==> config.mk <==
export PLATFORM = asap7
export DESIGN_NAME = bus_fifo_slave
export DESIGN_NICKNAME = d
export VERILOG_FILES = /design/src/rtl/bus_fifo_slave.sv
export SDC_FILE = /design/constraint.sdc
export NUM_CORES = 1
export LEC_CHECK = 0
export BUFFER_PORTS_ARGS = -buffer_cell BUFx3_ASAP7_75t_R
export CAP_MARGIN = 10
export CORE_UTILIZATION = 40
export CORNER = WC
export CTS_CLUSTER_DIAMETER = 8
export DETAILED_ROUTE_END_ITERATION = 10
export MAX_ROUTING_LAYER = M5
export PLACE_DENSITY = 0.56
export SYNTH_ARGS = -nofsm -noshare
export SYNTH_HDL_FRONTEND = slang
export SYNTH_SLANG_ARGS = --single-unit
==> constraint.sdc <==
# times in ps, capacitances in fF
create_clock -name clk -period 355 [get_ports clk]
set_input_delay 71 -clock clk [delete_from_list [all_inputs] [get_ports clk]]
set_output_delay 71 -clock clk [all_outputs]
set_load 3 [all_outputs]
==> src/rtl/bus_fifo_slave.sv <==
// Register-mapped 8x32 FIFO slave: DATA/STATUS/COUNT/CONTROL at offsets 0..3.
// Define SLAVE_IRQ_EN to build in the threshold interrupt (irq_en/threshold in CONTROL).
module bus_fifo_slave (
  input  logic        clk,
  input  logic        reset_n,
  input  logic        S_sel,
  input  logic        S_wr,
  input  logic [7:0]  S_address,
  input  logic [31:0] S_din,
  output logic [31:0] S_dout,
  output logic        s_interrupt
);

  typedef enum logic [1:0] {
    REG_DATA   = 2'd0,
    REG_STATUS = 2'd1,
    REG_COUNT  = 2'd2,
    REG_CTRL   = 2'd3
  } reg_e;

  reg_e        offset;
  logic [31:0] mem [8];
  logic [2:0]  wr_ptr;
  logic [2:0]  rd_ptr;
  logic [3:0]  count;
  logic        ovf_sticky;
  logic        udf_sticky;
  logic        full;
  logic        empty;
  logic        push;
  logic        pop;
  logic        ctrl_wr;
  logic        rd_access;
  logic        irq_pending;
  logic [4:0]  ctrl_rdata;
  logic [31:0] rdata;
  logic        unused_addr_hi;

  assign offset         = reg_e'(S_address[1:0]);
  assign unused_addr_hi = ^S_address[7:2];
  assign full           = (count == 4'd8);
  assign empty          = (count == 4'd0);
  assign push           = S_sel &&  S_wr && (offset == REG_DATA);
  assign pop            = S_sel && !S_wr && (offset == REG_DATA);
  assign ctrl_wr        = S_sel &&  S_wr && (offset == REG_CTRL);
  assign rd_access      = S_sel && !S_wr;

`ifdef SLAVE_IRQ_EN
  logic       irq_en;
  logic [3:0] threshold;

  // count never exceeds 8, so thresholds 9..15 can never be reached
  assign irq_pending = irq_en && (threshold != 4'd0) && (count >= threshold);
  assign ctrl_rdata  = {threshold, irq_en};

  always_ff @(posedge clk or negedge reset_n) begin
    if (!reset_n) begin
      irq_en    <= 1'b0;
      threshold <= '0;
    end else if (ctrl_wr) begin
      irq_en    <= S_din[0];
      threshold <= S_din[4:1];
    end
  end
`else
  assign irq_pending = 1'b0;
  assign ctrl_rdata  = '0;
`endif

  always_comb begin
    rdata = '0;
    case (offset)
      REG_DATA:   rdata = empty ? '0 : mem[rd_ptr];
      REG_STATUS: rdata = {27'd0, irq_pending, udf_sticky, ovf_sticky, full, empty};
      REG_COUNT:  rdata = {28'd0, count};
      REG_CTRL:   rdata = {27'd0, ctrl_rdata};
      default:    rdata = '0;
    endcase
  end

  // Storage is deliberately unreset; the empty check keeps stale words hidden.
  always_ff @(posedge clk) begin
    if (reset_n && push && !full)
      mem[wr_ptr] <= S_din;
  end

  always_ff @(posedge clk or negedge reset_n) begin
    if (!reset_n) begin
      wr_ptr      <= '0;
      rd_ptr      <= '0;
      count       <= '0;
      ovf_sticky  <= 1'b0;
      udf_sticky  <= 1'b0;
      S_dout      <= '0;
      s_interrupt <= 1'b0;
    end else begin
      S_dout      <= rd_access ? rdata : '0;
      s_interrupt <= irq_pending;
      if (ctrl_wr && S_din[5]) begin
        wr_ptr     <= '0;
        rd_ptr     <= '0;
        count      <= '0;
        ovf_sticky <= 1'b0;
        udf_sticky <= 1'b0;
      end else if (push) begin
        if (full) begin
          ovf_sticky <= 1'b1;
        end else begin
          wr_ptr <= wr_ptr + 3'd1;
          count  <= count + 4'd1;
        end
      end else if (pop) begin
        if (empty) begin
          udf_sticky <= 1'b1;
        end else begin
          rd_ptr <= rd_ptr + 3'd1;
          count  <= count - 4'd1;
        end
      end
    end
  end

endmodule

==> run summary, run 1 <==
post-route worst setup slack - -73.12 ps
GRT Total Usage - 13.35%
post-route ant nets - 0
port bufs - 69
n_diodes - 0
Design Area, Final - 250.3 um^2
max-cap violations - 0
routed length on M4 - 453 um
wire length on M2 - 2.304 mm
Area Overhead vs Synth - 18.32%
Peak VDD IR - 3.906 mV
Root Driver - BUFx8
CP Capture Type - flip-flop
TritonCTS Buffers - 26
area of placed instances - 226.8 um^2
width of the die - 25.00 um
Seq pwr share - 36.3%
crit-path max FO - 6
vias in the first global route - 14450
Worst Path Required - 475 ps
syn avg cell area - 0.1235 um^2
CTS Buffer Depth - 3
critical-path cell list - AND3x2 > AO211x2 > BUFx6f > OR3x2 > BUFx6f > AO21x1
Slowest Stage Delay on Critical Path - 106 ps
Comb pwr share - 40.3%
Psw - 1.169 mW
final cell count without fillers - 2095
Filler cells - 2735
Hold WC Path Type - input port to asynchronous set/reset pin
crit path capture - mem[2][25]
power share of the clock group - 23.3%
DR WL/cell - 2.604 um
Clock Pin Slew Worst Setup and Hold Paths - 22 ps
PwrDens - 13620 nW/um^2
# setup viols final - 299
Site Rows - 84
Pleak - 3420 nW
core area - 520.5 um^2
drt via density - 7.760
period utilization - 120.6%
DIE AREA - 624.8 um^2
CTS tree - done
Critical Path AT - 549 ps
Final Power - 3.408 mW
placed cell count - 1971
I/O pin total - 77
Fin. Hold Viols - 0
most common cell after layout, fill and taps aside - INVx1
Unique masters post-synth - 34
synth warn - 1
main combinational cell family by area after synthesis - simple AND/OR/NAND/NOR gates
largest net degree at the start of global routing - 53
Sink Count - 300
Net Sw Frac - 34.30%
cell count after synthesis - 1713
remaining routing DRC violations - 0
fmax - 2336 MHz
hold_ws - 1.307 ps
Int Power - 2.236 mW
Nets - 1952
crit start category - flip-flop
Synth area leaders - DFFHQNx1 35%, AND4x1 9.4%, DFFASRHQNx1 7.9%, OA211x2 7.2%, INVx1 6.2%
via count - 16260
origin of the critical flop-to-flop path - count[2]
top cell type by total area after synthesis - DFFHQNx1
final wirelength - 5.455 mm
failing checks - setup timing
First DRT Iteration DRCs - 406
Simple-Gate Fraction of Synth Area - 23.57%
Yosys reg bits - 300
Least-Margin Pin Slew - 196.9 ps
Final Max Slew Viols - 0
Synth top area share - 35.29%
Period minus WS final - 428.1 ps
FF-to-FF End - mem[2][25]
Setup WS pre-CTS - -59.94 ps
RSZ-0062 raised after global routing - yes
Clock Latency Late Sink - 139 ps
status - complete, but fails checks
Worst slew margin - 38.48%
M3 WL post-DR - 2.618 mm
Adder-Cell Fraction of Synth Area - 0.09651%
xor/xnor share of the synthesized area - 0.1517%
Initial Util - 40.64%
drt pass-1 iters - 4
clk_skew - 14.83 ps
sequential share of the synthesized area - 43.18%
first-pass GRT wire length - 8.099 mm
# H-tree levels - 1
RePlAce Congestion - 0.5916
CP Launch Point - count[2]
Crit Path Category - flip-flop to flip-flop
Async SR Flop Fraction - 14.67%
most used cell, CP - BUFx6f
most frequent cells in the layout - 291 x INVx1, 256 x DFFHQNx1, 193 x AND4x1
FF-to-FF path depth - 6
Die Y - 25.00 um
reg2reg setup slack - -73 ps
Compound-Gate Fraction of Synth Area - 20.31%
Overflow after GRT - 0
Crit-path slowest cell - DFFASRHQNx1
mapped cell area - 211.5 um^2
layout cell share with drive strength beyond 1 - 32.64%
Top FF cell, synth - DFFHQNx1
hpwl dp - 3.271 mm
==> worst min path at each step <==
stage / slack, ps / start / cells past startpoint / to
after floorplan: 43 / reset_n / 0 / S_dout[0]
after global placement: 79 / mem[6][27] / 1 / mem[6][27]
after detailed placement: 80 / mem[6][27] / 1 / mem[6][27]
after CTS: 6 / reset_n / 2 / S_dout[17]
after global routing: 4 / reset_n / 2 / S_dout[16]
final: 1 / reset_n / 2 / S_dout[17]
==> synth_stat cells, types with 6 or more instances <==
cell type	n
AOI21x1	6
NAND2x1	133
OR3x1	72
DFFHQNx1	256
AND4x1	194
OA21x2	65
OA211x2	130
BUFx2	142
OR4x1	66
AND3x1	39
AO21x1	134
AO21x2	59
BUFx6f	10
BUFx3	22
DFFASRHQNx1	44
INVx1	298
==> state kept, by name (all words and copies together) (netlist names) <==
signal	count
ovf_sticky	1
S_dout	32
count	4
udf_sticky	1
rd_ptr	3
mem	256
wr_ptr	3
==> through the flow <==
stage | TNS [ps] | utilization [%]
2_1_floorplan | -7576 | -
3_3_place_gp | -13792 | 43.57
3_5_place_dp | -14381 | 43.57
4_1_cts | -17123 | 47.76
5_1_grt | -20131 | 48.08
6_report | -17773 | 48.08
==> cell families after synthesis <==
kind of cell | count (synthesis)
and+or+nand+nor | 523
buffers and inverters | 472
AOI/OAI and AO/OA | 413
DFF | 300
xor gates and xnor gates | 2
other | 2
adders and majority gates | 1
==> layer usage <==
layer	share of wire [%]	track usage [%]
M7	0	-
M6	0	-
M5	1.4	1.295
M4	8.3	1.523
M3	48	20.96
M2	42	25.90
==> cell type report <==
| class | count | area [um^2] | share of cell area [%] |
|---|---|---|---|
| inverter | 298 | 13.18 | 5.267 |
| multi-input combinational | 939 | 93.69 | 37.44 |
| tap | 168 | 4.899 | 1.957 |
| sequential | 300 | 91.33 | 36.49 |
| timing repair buffer | 297 | 32.60 | 13.03 |
| clock inverter | 15 | 3.528 | 1.410 |
| clock buffer | 33 | 9.069 | 3.624 |
| tie | 45 | 1.968 | 0.7865 |
==> repair_timing <==
| action | 4_1_cts | 5_1_grt |
|---|---|---|
| hold buffers | 33 | 0 |
| pin swaps | 15 | 10 |
| setup endpoints to repair | 298 | 327 |
| setup buffers | 16 | 3 |
| gates cloned | 21 | 6 |
| hold endpoints to repair | 185 | 0 |
| resized for setup | 99 | 34 |
==> worst max-delay path, delay by kind of cell (launching register included) <==
family	cells	cell delay (ps)
flops	1	106
simple gates	2	129
buf+inv	2	85
compound gates	2	86
==> power groups by stage <==
| stage | clock network, mW | registers [mW] | logic [mW] |
|---|---|---|---|
| after detailed placement | 0 | 1.26 | 1.33 |
| after CTS | 0.801 | 1.24 | 1.36 |
| after floorplan | 0 | 1.25 | 1.12 |
| after global routing | 0.829 | 1.25 | 1.44 |
| final | 0.795 | 1.24 | 1.38 |
| after global placement | 0 | 1.26 | 1.32 |
Power figures use the tool's default switching activity.
==> inputs of run 2 (changes only) <==
--- a/config.mk
+++ b/config.mk
@@ -11,6 +11,7 @@
 export CORNER = WC
 export CTS_CLUSTER_DIAMETER = 8
 export DETAILED_ROUTE_END_ITERATION = 10
+export GPL_TIMING_DRIVEN = 0
 export MAX_ROUTING_LAYER = M5
 export PLACE_DENSITY = 0.56
 export SYNTH_ARGS = -nofsm -noshare
==> run 2 against run 1 <==
Against the previous run:
- the flow still finishes with violations (setup timing)
- first-iteration DRC count fell by 10%
- final area rose by 2.1%
- flip-flop and latch count did not move
- via count rose by 8.2%
- wire length rose by 30%
- largest cell class unchanged
- core utilization rose by 1.0 points
- non-clock buffer count rose by 26
- global-route usage rose by 3.8 points
- count of clock-buffer cells in the layout rose by 3
- clock power rose by 11%
==> run summary, run 2 (same netlist as run 1, synthesis figures left out) <==
status - complete, but fails checks
failing checks - setup timing
Worst slew margin - 61.25% (+23 points)
origin of the critical flop-to-flop path - count[0]
Final Max Slew Viols - 0 (unchanged)
I/O pin total - 77 (unchanged)
Pleak - 3555 nW (+3.9%)
Critical Path AT - 552 ps (+3 ps)
CTS Buffer Depth - 3 (unchanged)
Least-Margin Pin Slew - 124.0 ps (-72.86 ps)
RePlAce Congestion - 0.6598 (+12%)
M3 Track Usage GR - 26.21% (+5.2 points)
Site Rows - 84 (unchanged)
placed cell count - 1994 (+1.2%)
biggest regs - mem (256), S_dout (32), count (4)
DR WL/cell - 3.329 um (+28%)
GRT Total Usage - 17.10% (+3.8 points)
crit start category - flip-flop
clk_skew - 15.09 ps (+0.2554 ps)
period utilization - 123.7% (+3.1 points)
Root Driver - BUFx8
# setup viols final - 299 (unchanged)
Worst Path Required - 468 ps (-8 ps)
vias in the first global route - 14780 (+2.2%)
PwrDens - 14340 nW/um^2 (+5.3%)
largest net degree at the start of global routing - 28 (-47%)
most common cell after layout, fill and taps aside - INVx1
Fin. Hold Viols - 0 (unchanged)
drt via density - 8.275 (+6.6%)
remaining routing DRC violations - 0 (unchanged)
crit-path max FO - 10 (+4)
Clock Pin Slew Worst Setup and Hold Paths - 23 ps (about the same)
Hold WC Path Type - input port to asynchronous set/reset pin
FF-to-FF path depth - 7 (+1)
TritonCTS Buffers - 29 (+12%)
post-route worst setup slack - -84.22 ps (-11.10 ps)
drt pass-1 iters - 5 (+1)
Initial Util - 40.64% (unchanged)
Crit Path Category - flip-flop to flip-flop
RSZ-0062 raised after global routing - yes
M2 usage in global routing - 32.29% (+6.4 points)
max-cap violations - 0 (unchanged)
port bufs - 68 (-1.4%)
M4 usage - 3.389% (+1.9 points)
layout cell share with drive strength beyond 1 - 33.76% (+1.1 points)
FF-to-FF End - mem[6][21]
Reg with most FFs - mem
Total Neg Setup Slack - -20436 ps (-2663 ps)
first-pass GRT wire length - 9.682 mm (+20%)
Final Power - 3.663 mW (+7.5%)
width of the die - 25.00 um (unchanged)
final cell count without fillers - 2126 (+1.5%)
fin util - 49.09% (+1.0 points)
Overflow after GRT - 0 (unchanged)
Sink Count - 300 (unchanged)
Clock Latency Late Sink - 143 ps (+4 ps)
final wirelength - 7.078 mm (+30%)
Nets - 1981 (+1.5%)
core area - 520.5 um^2 (unchanged)
DIE AREA - 624.8 um^2 (unchanged)
Die Y - 25.00 um (unchanged)
reg2reg setup slack - -84 ps (-11 ps)
Area Overhead vs Synth - 20.80%
fmax - 2277 MHz (-2.5%)
most frequent cells in the layout - 294 x INVx1, 256 x DFFHQNx1, 193 x AND4x1
CTS tree - done
Setup WS pre-CTS - -180.4 ps (-120.5 ps)
most used routing layer - M2
post-route ant nets - 0 (unchanged)
via count - 17590 (+8.2%)
max reg flops - 256 (unchanged)
hpwl dp - 4.585 mm (+40%)
Period minus WS final - 439.2 ps (+11.10 ps)
# H-tree levels - 1 (unchanged)
CP Capture Type - flip-flop
First DRT Iteration DRCs - 365 (-10%)
Peak VDD IR - 5.215 mV (+34%)
n_diodes - 0 (unchanged)
-- run 2: changes by cell type in the layout (fill, tap and decap cells not counted), moves of 8 or more --
cell,delta
BUFx3,+16
BUFx6f,-40
BUFx2,+23
BUFx4f,+9
BUFx12f,+19
BUFx5,-8
-- run 2: layout make-up --
| type | count | area [um^2] |
|---|---|---|
| tap | 168 | 4.899 |
| inverter | 298 | 13.09 |
| clock buffer | 36 | 10.41 |
| multi-input combinational | 939 | 93.95 |
| fill | 2695 | 265.0 |
| buffer | 174 | 21.33 |
| clock inverter | 17 | 3.732 |
| tie | 45 | 1.968 |
| sequential | 300 | 91.33 |
| timing repair buffer | 149 | 14.78 |
-- run 2: worst max-delay path by stage --
stage	startpoint	end	slack, ps	cells after the start
final	count[0]	mem[6][21]	-84	7
after global routing	count[0]	mem[1][12]	-90	7
after CTS	count[2]	mem[1][13]	-82	6
after detailed placement	reset_n	mem[4][12]	-180	8
after global placement	reset_n	mem[4][15]	-232	6
after floorplan	count[0]	mem[4][10]	-42	8
-- run 2: repair_timing --
action	CTS	global route
setup endpoints to repair	306	330
gates cloned	10	8
endpoints found under the hold margin	203	0
pin swaps	14	4
resized for setup	96	70
setup buffers	17	7
hold buffers	37	0
-- run 2: through the flow --
| step | hold slack (ps) | instance area (um^2) |
|---|---|---|
| global placement | 80.19 | 228.2 |
| floorplan | 42.75 | 217.3 |
| detailed placement | 66.45 | 228.8 |
| CTS | 8.648 | 251.3 |
| global route | 8.501 | 255.5 |
| finish | 13.78 | 255.5 |
-- run 2: power by group --
part | internal [mW] | switching [mW]
combinational | 0.684 | 0.860
sequential | 1.13 | 0.0990
clock | 0.515 | 0.367
total | 2.33 | 1.33
-- run 2: metal layers --
metal | up-vias | routed length [um]
M4 | 155 | 796
M6 | 0 | 0
M7 | - | 0
M3 | 1305 | 3335
M2 | 9837 | 2793
M1 | 6295 | -
M5 | 0 | 152
-- run 2: worst max-delay path: stages, from the launching register on --
cell and delay [ps]:
DFFASRHQNx1 93, BUFx6f 37, NAND3x1 26, OA211x2 60, BUFx4 53, AND3x4 56
BUFx6f 40, OA21x2 38
==> inputs of run 3 (changes only) <==
--- a/config.mk
+++ b/config.mk
@@ -13,7 +13,8 @@
 export DETAILED_ROUTE_END_ITERATION = 10
 export GPL_TIMING_DRIVEN = 0
 export MAX_ROUTING_LAYER = M5
-export PLACE_DENSITY = 0.56
+export PLACE_DENSITY = 0.54
+export SETUP_SLACK_MARGIN = 2.0
 export SYNTH_ARGS = -nofsm -noshare
 export SYNTH_HDL_FRONTEND = slang
 export SYNTH_SLANG_ARGS = --single-unit
==> constraint.sdc (replaced) <==
# times in ps, capacitances in fF
create_clock -name clk -period 425 [get_ports clk]
set_input_delay 85 -clock clk [delete_from_list [all_inputs] [get_ports clk]]
set_output_delay 85 -clock clk [all_outputs]
set_load 3 [all_outputs]
==> run 3 against run 2 <==
Against the previous run:
- largest cell class unchanged
- largest power group unchanged
- the run still ends with setup timing unresolved
- register-to-register slack better by 60 ps
- critical endpoint is now mem[1][5]
- flip-flop and latch count stayed put
- first-iteration DRC count increased by 36%
- highest routed layer unchanged
==> run summary, run 3 (same netlist as run 1, synthesis figures left out) <==
post-route ant nets - 0 (unchanged)
TritonCTS Buffers - 30 (+3.4%)
Sink Count - 300 (unchanged)
layout cell share with drive strength beyond 1 - 32.85% (-0.91 points)
failing checks - setup timing
drt via density - 8.341 (+0.80%)
port bufs - 68 (unchanged)
DR WL/cell - 3.417 um (+2.6%)
clk_skew - 15.88 ps (+0.7912 ps)
Least-Margin Pin Slew - 160.4 ps (+36.34 ps)
first-pass GRT wire length - 9.781 mm (+1.0%)
Die Y - 25.00 um (unchanged)
Nets - 1960 (-1.1%)
Final Max Slew Viols - 0 (unchanged)
RSZ-0062 raised after global routing - yes
max-cap violations - 0 (unchanged)
period utilization - 105.7% (-18 points)
First DRT Iteration DRCs - 495 (+36%)
Worst slew margin - 49.89% (-11 points)
post-route worst setup slack - -24.35 ps (+59.87 ps)
core area - 520.5 um^2 (unchanged)
DIE AREA - 624.8 um^2 (unchanged)
Overflow after GRT - 0 (unchanged)
Worst Path Required - 553 ps (+86 ps)
Root Driver - BUFx8
Clock Pin Slew Worst Setup and Hold Paths - 22 ps (about the same)
crit start category - flip-flop
Hold WC Path Type - input port to flip-flop
via count - 17580 (-0.097%)
I/O pin total - 77 (unchanged)
width of the die - 25.00 um (unchanged)
Pleak - 3447 nW (-3.0%)
Period minus WS final - 449.3 ps (+10.13 ps)
vias in the first global route - 14910 (+0.86%)
max reg flops - 256 (unchanged)
Setup WS pre-CTS - -149.4 ps (+31.02 ps)
Critical Path AT - 578 ps (+26 ps)
Total Neg Setup Slack - -1411 ps (+19025 ps)
drt pass-1 iters - 6 (+1)
RePlAce Congestion - 0.6676 (+1.2%)
biggest regs - mem (256), S_dout (32), count (4)
largest net degree at the start of global routing - 23 (-18%)
CTS Buffer Depth - 3 (unchanged)
final wirelength - 7.200 mm (+1.7%)
fmax - 2225 MHz (-2.3%)
status - complete, but fails checks
# H-tree levels - 1 (unchanged)
Clock Latency Late Sink - 145 ps (+3 ps)
Crit Path Category - flip-flop to flip-flop
Area Overhead vs Synth - 18.48%
Site Rows - 84 (unchanged)
most common cell after layout, fill and taps aside - INVx1
CTS tree - done
Final Power - 3.067 mW (-16%)
# setup viols final - 112 (-63%)
Fin. Hold Viols - 0 (unchanged)
CP Capture Type - flip-flop
most frequent cells in the layout - 295 x INVx1, 256 x DFFHQNx1, 194 x AND4x1
hpwl dp - 4.590 mm (about the same)
PwrDens - 12240 nW/um^2 (-15%)
Peak VDD IR - 3.772 mV (-28%)
GRT Total Usage - 17.24% (+0.14 points)
Initial Util - 40.64% (unchanged)
Reg with most FFs - mem
n_diodes - 0 (unchanged)
remaining routing DRC violations - 0 (unchanged)
crit-path max FO - 7 (-3)
==> run 3: path summary, 6_finish.rpt <==
path	from	endpoint	slack (ps)	cells after the start
setup / recovery	count[2]	mem[1][5]	-24	7
hold / removal	S_din[15]	mem[5][15]	5	3
setup reg to reg	count[2]	mem[1][5]	-24	7
hold reg to reg	mem[6][27]	mem[6][27]	80	1
max in group asynchronous	reset_n	wr_ptr[1]	262	4
min in group asynchronous	reset_n	S_dout[25]	10	3
==> run 3: layout make-up <==
cell class	count	area, um^2
fill	2779	269.9
multi-input combinational	939	93.78
sequential	300	91.33
buffer	174	18.68
inverter	298	13.08
timing repair buffer	127	12.92
clock buffer	40	11.24
tap	168	4.899
clock inverter	16	2.712
tie	45	1.968
==> run 3: per-layer routing <==
metal	vias up	global-route usage, %	share of wire (%)	wire length [um]
M5	0	1.588	2.2	156
M6	0	-	0	0
M2	9925	33.24	41	2926
M3	1254	26.32	47	3352
M4	140	3.302	11	764
M1	6256	-	-	-
M7	-	-	0	0
==> run 3: critical path: stages (launching register included) <==
cell         delay (ps)
DFFASRHQNx1          96
BUFx3                41
AND3x2               31
AO211x2              52
OR5x2                96
BUFx6f               39
BUFx6f               34
AO21x2               37
==> run 3: stage by stage <==
stage	hold slack, ps	util, %	cell area [um^2]	std cells
6_report	4.969	48.15	250.6	2107
5_1_grt	-0.1533	48.15	250.6	2107
4_1_cts	0.09653	46.84	243.8	2079
3_5_place_dp	79.85	43.08	224.2	1992
3_3_place_gp	79.66	43.08	224.2	1992
2_1_floorplan	56.75	-	213.4	1756
==> run 3: repair_timing <==
action / CTS / global route
setup buffers: 9 / 11
hold buffers: 17 / 3
gates cloned: 5 / 15
hold endpoints to repair: 48 / 6
resized for setup: 125 / 88
pin swaps: 3 / 3
endpoints found under the setup margin: 288 / 266
==> run 3: power breakdown <==
part / switching [mW] / internal [mW] / total [mW]
Combinational: 0.717 / 0.548 / 1.27
Clock: 0.307 / 0.459 / 0.767
Sequential: 0.0830 / 0.948 / 1.03
Total: 1.11 / 1.96 / 3.07
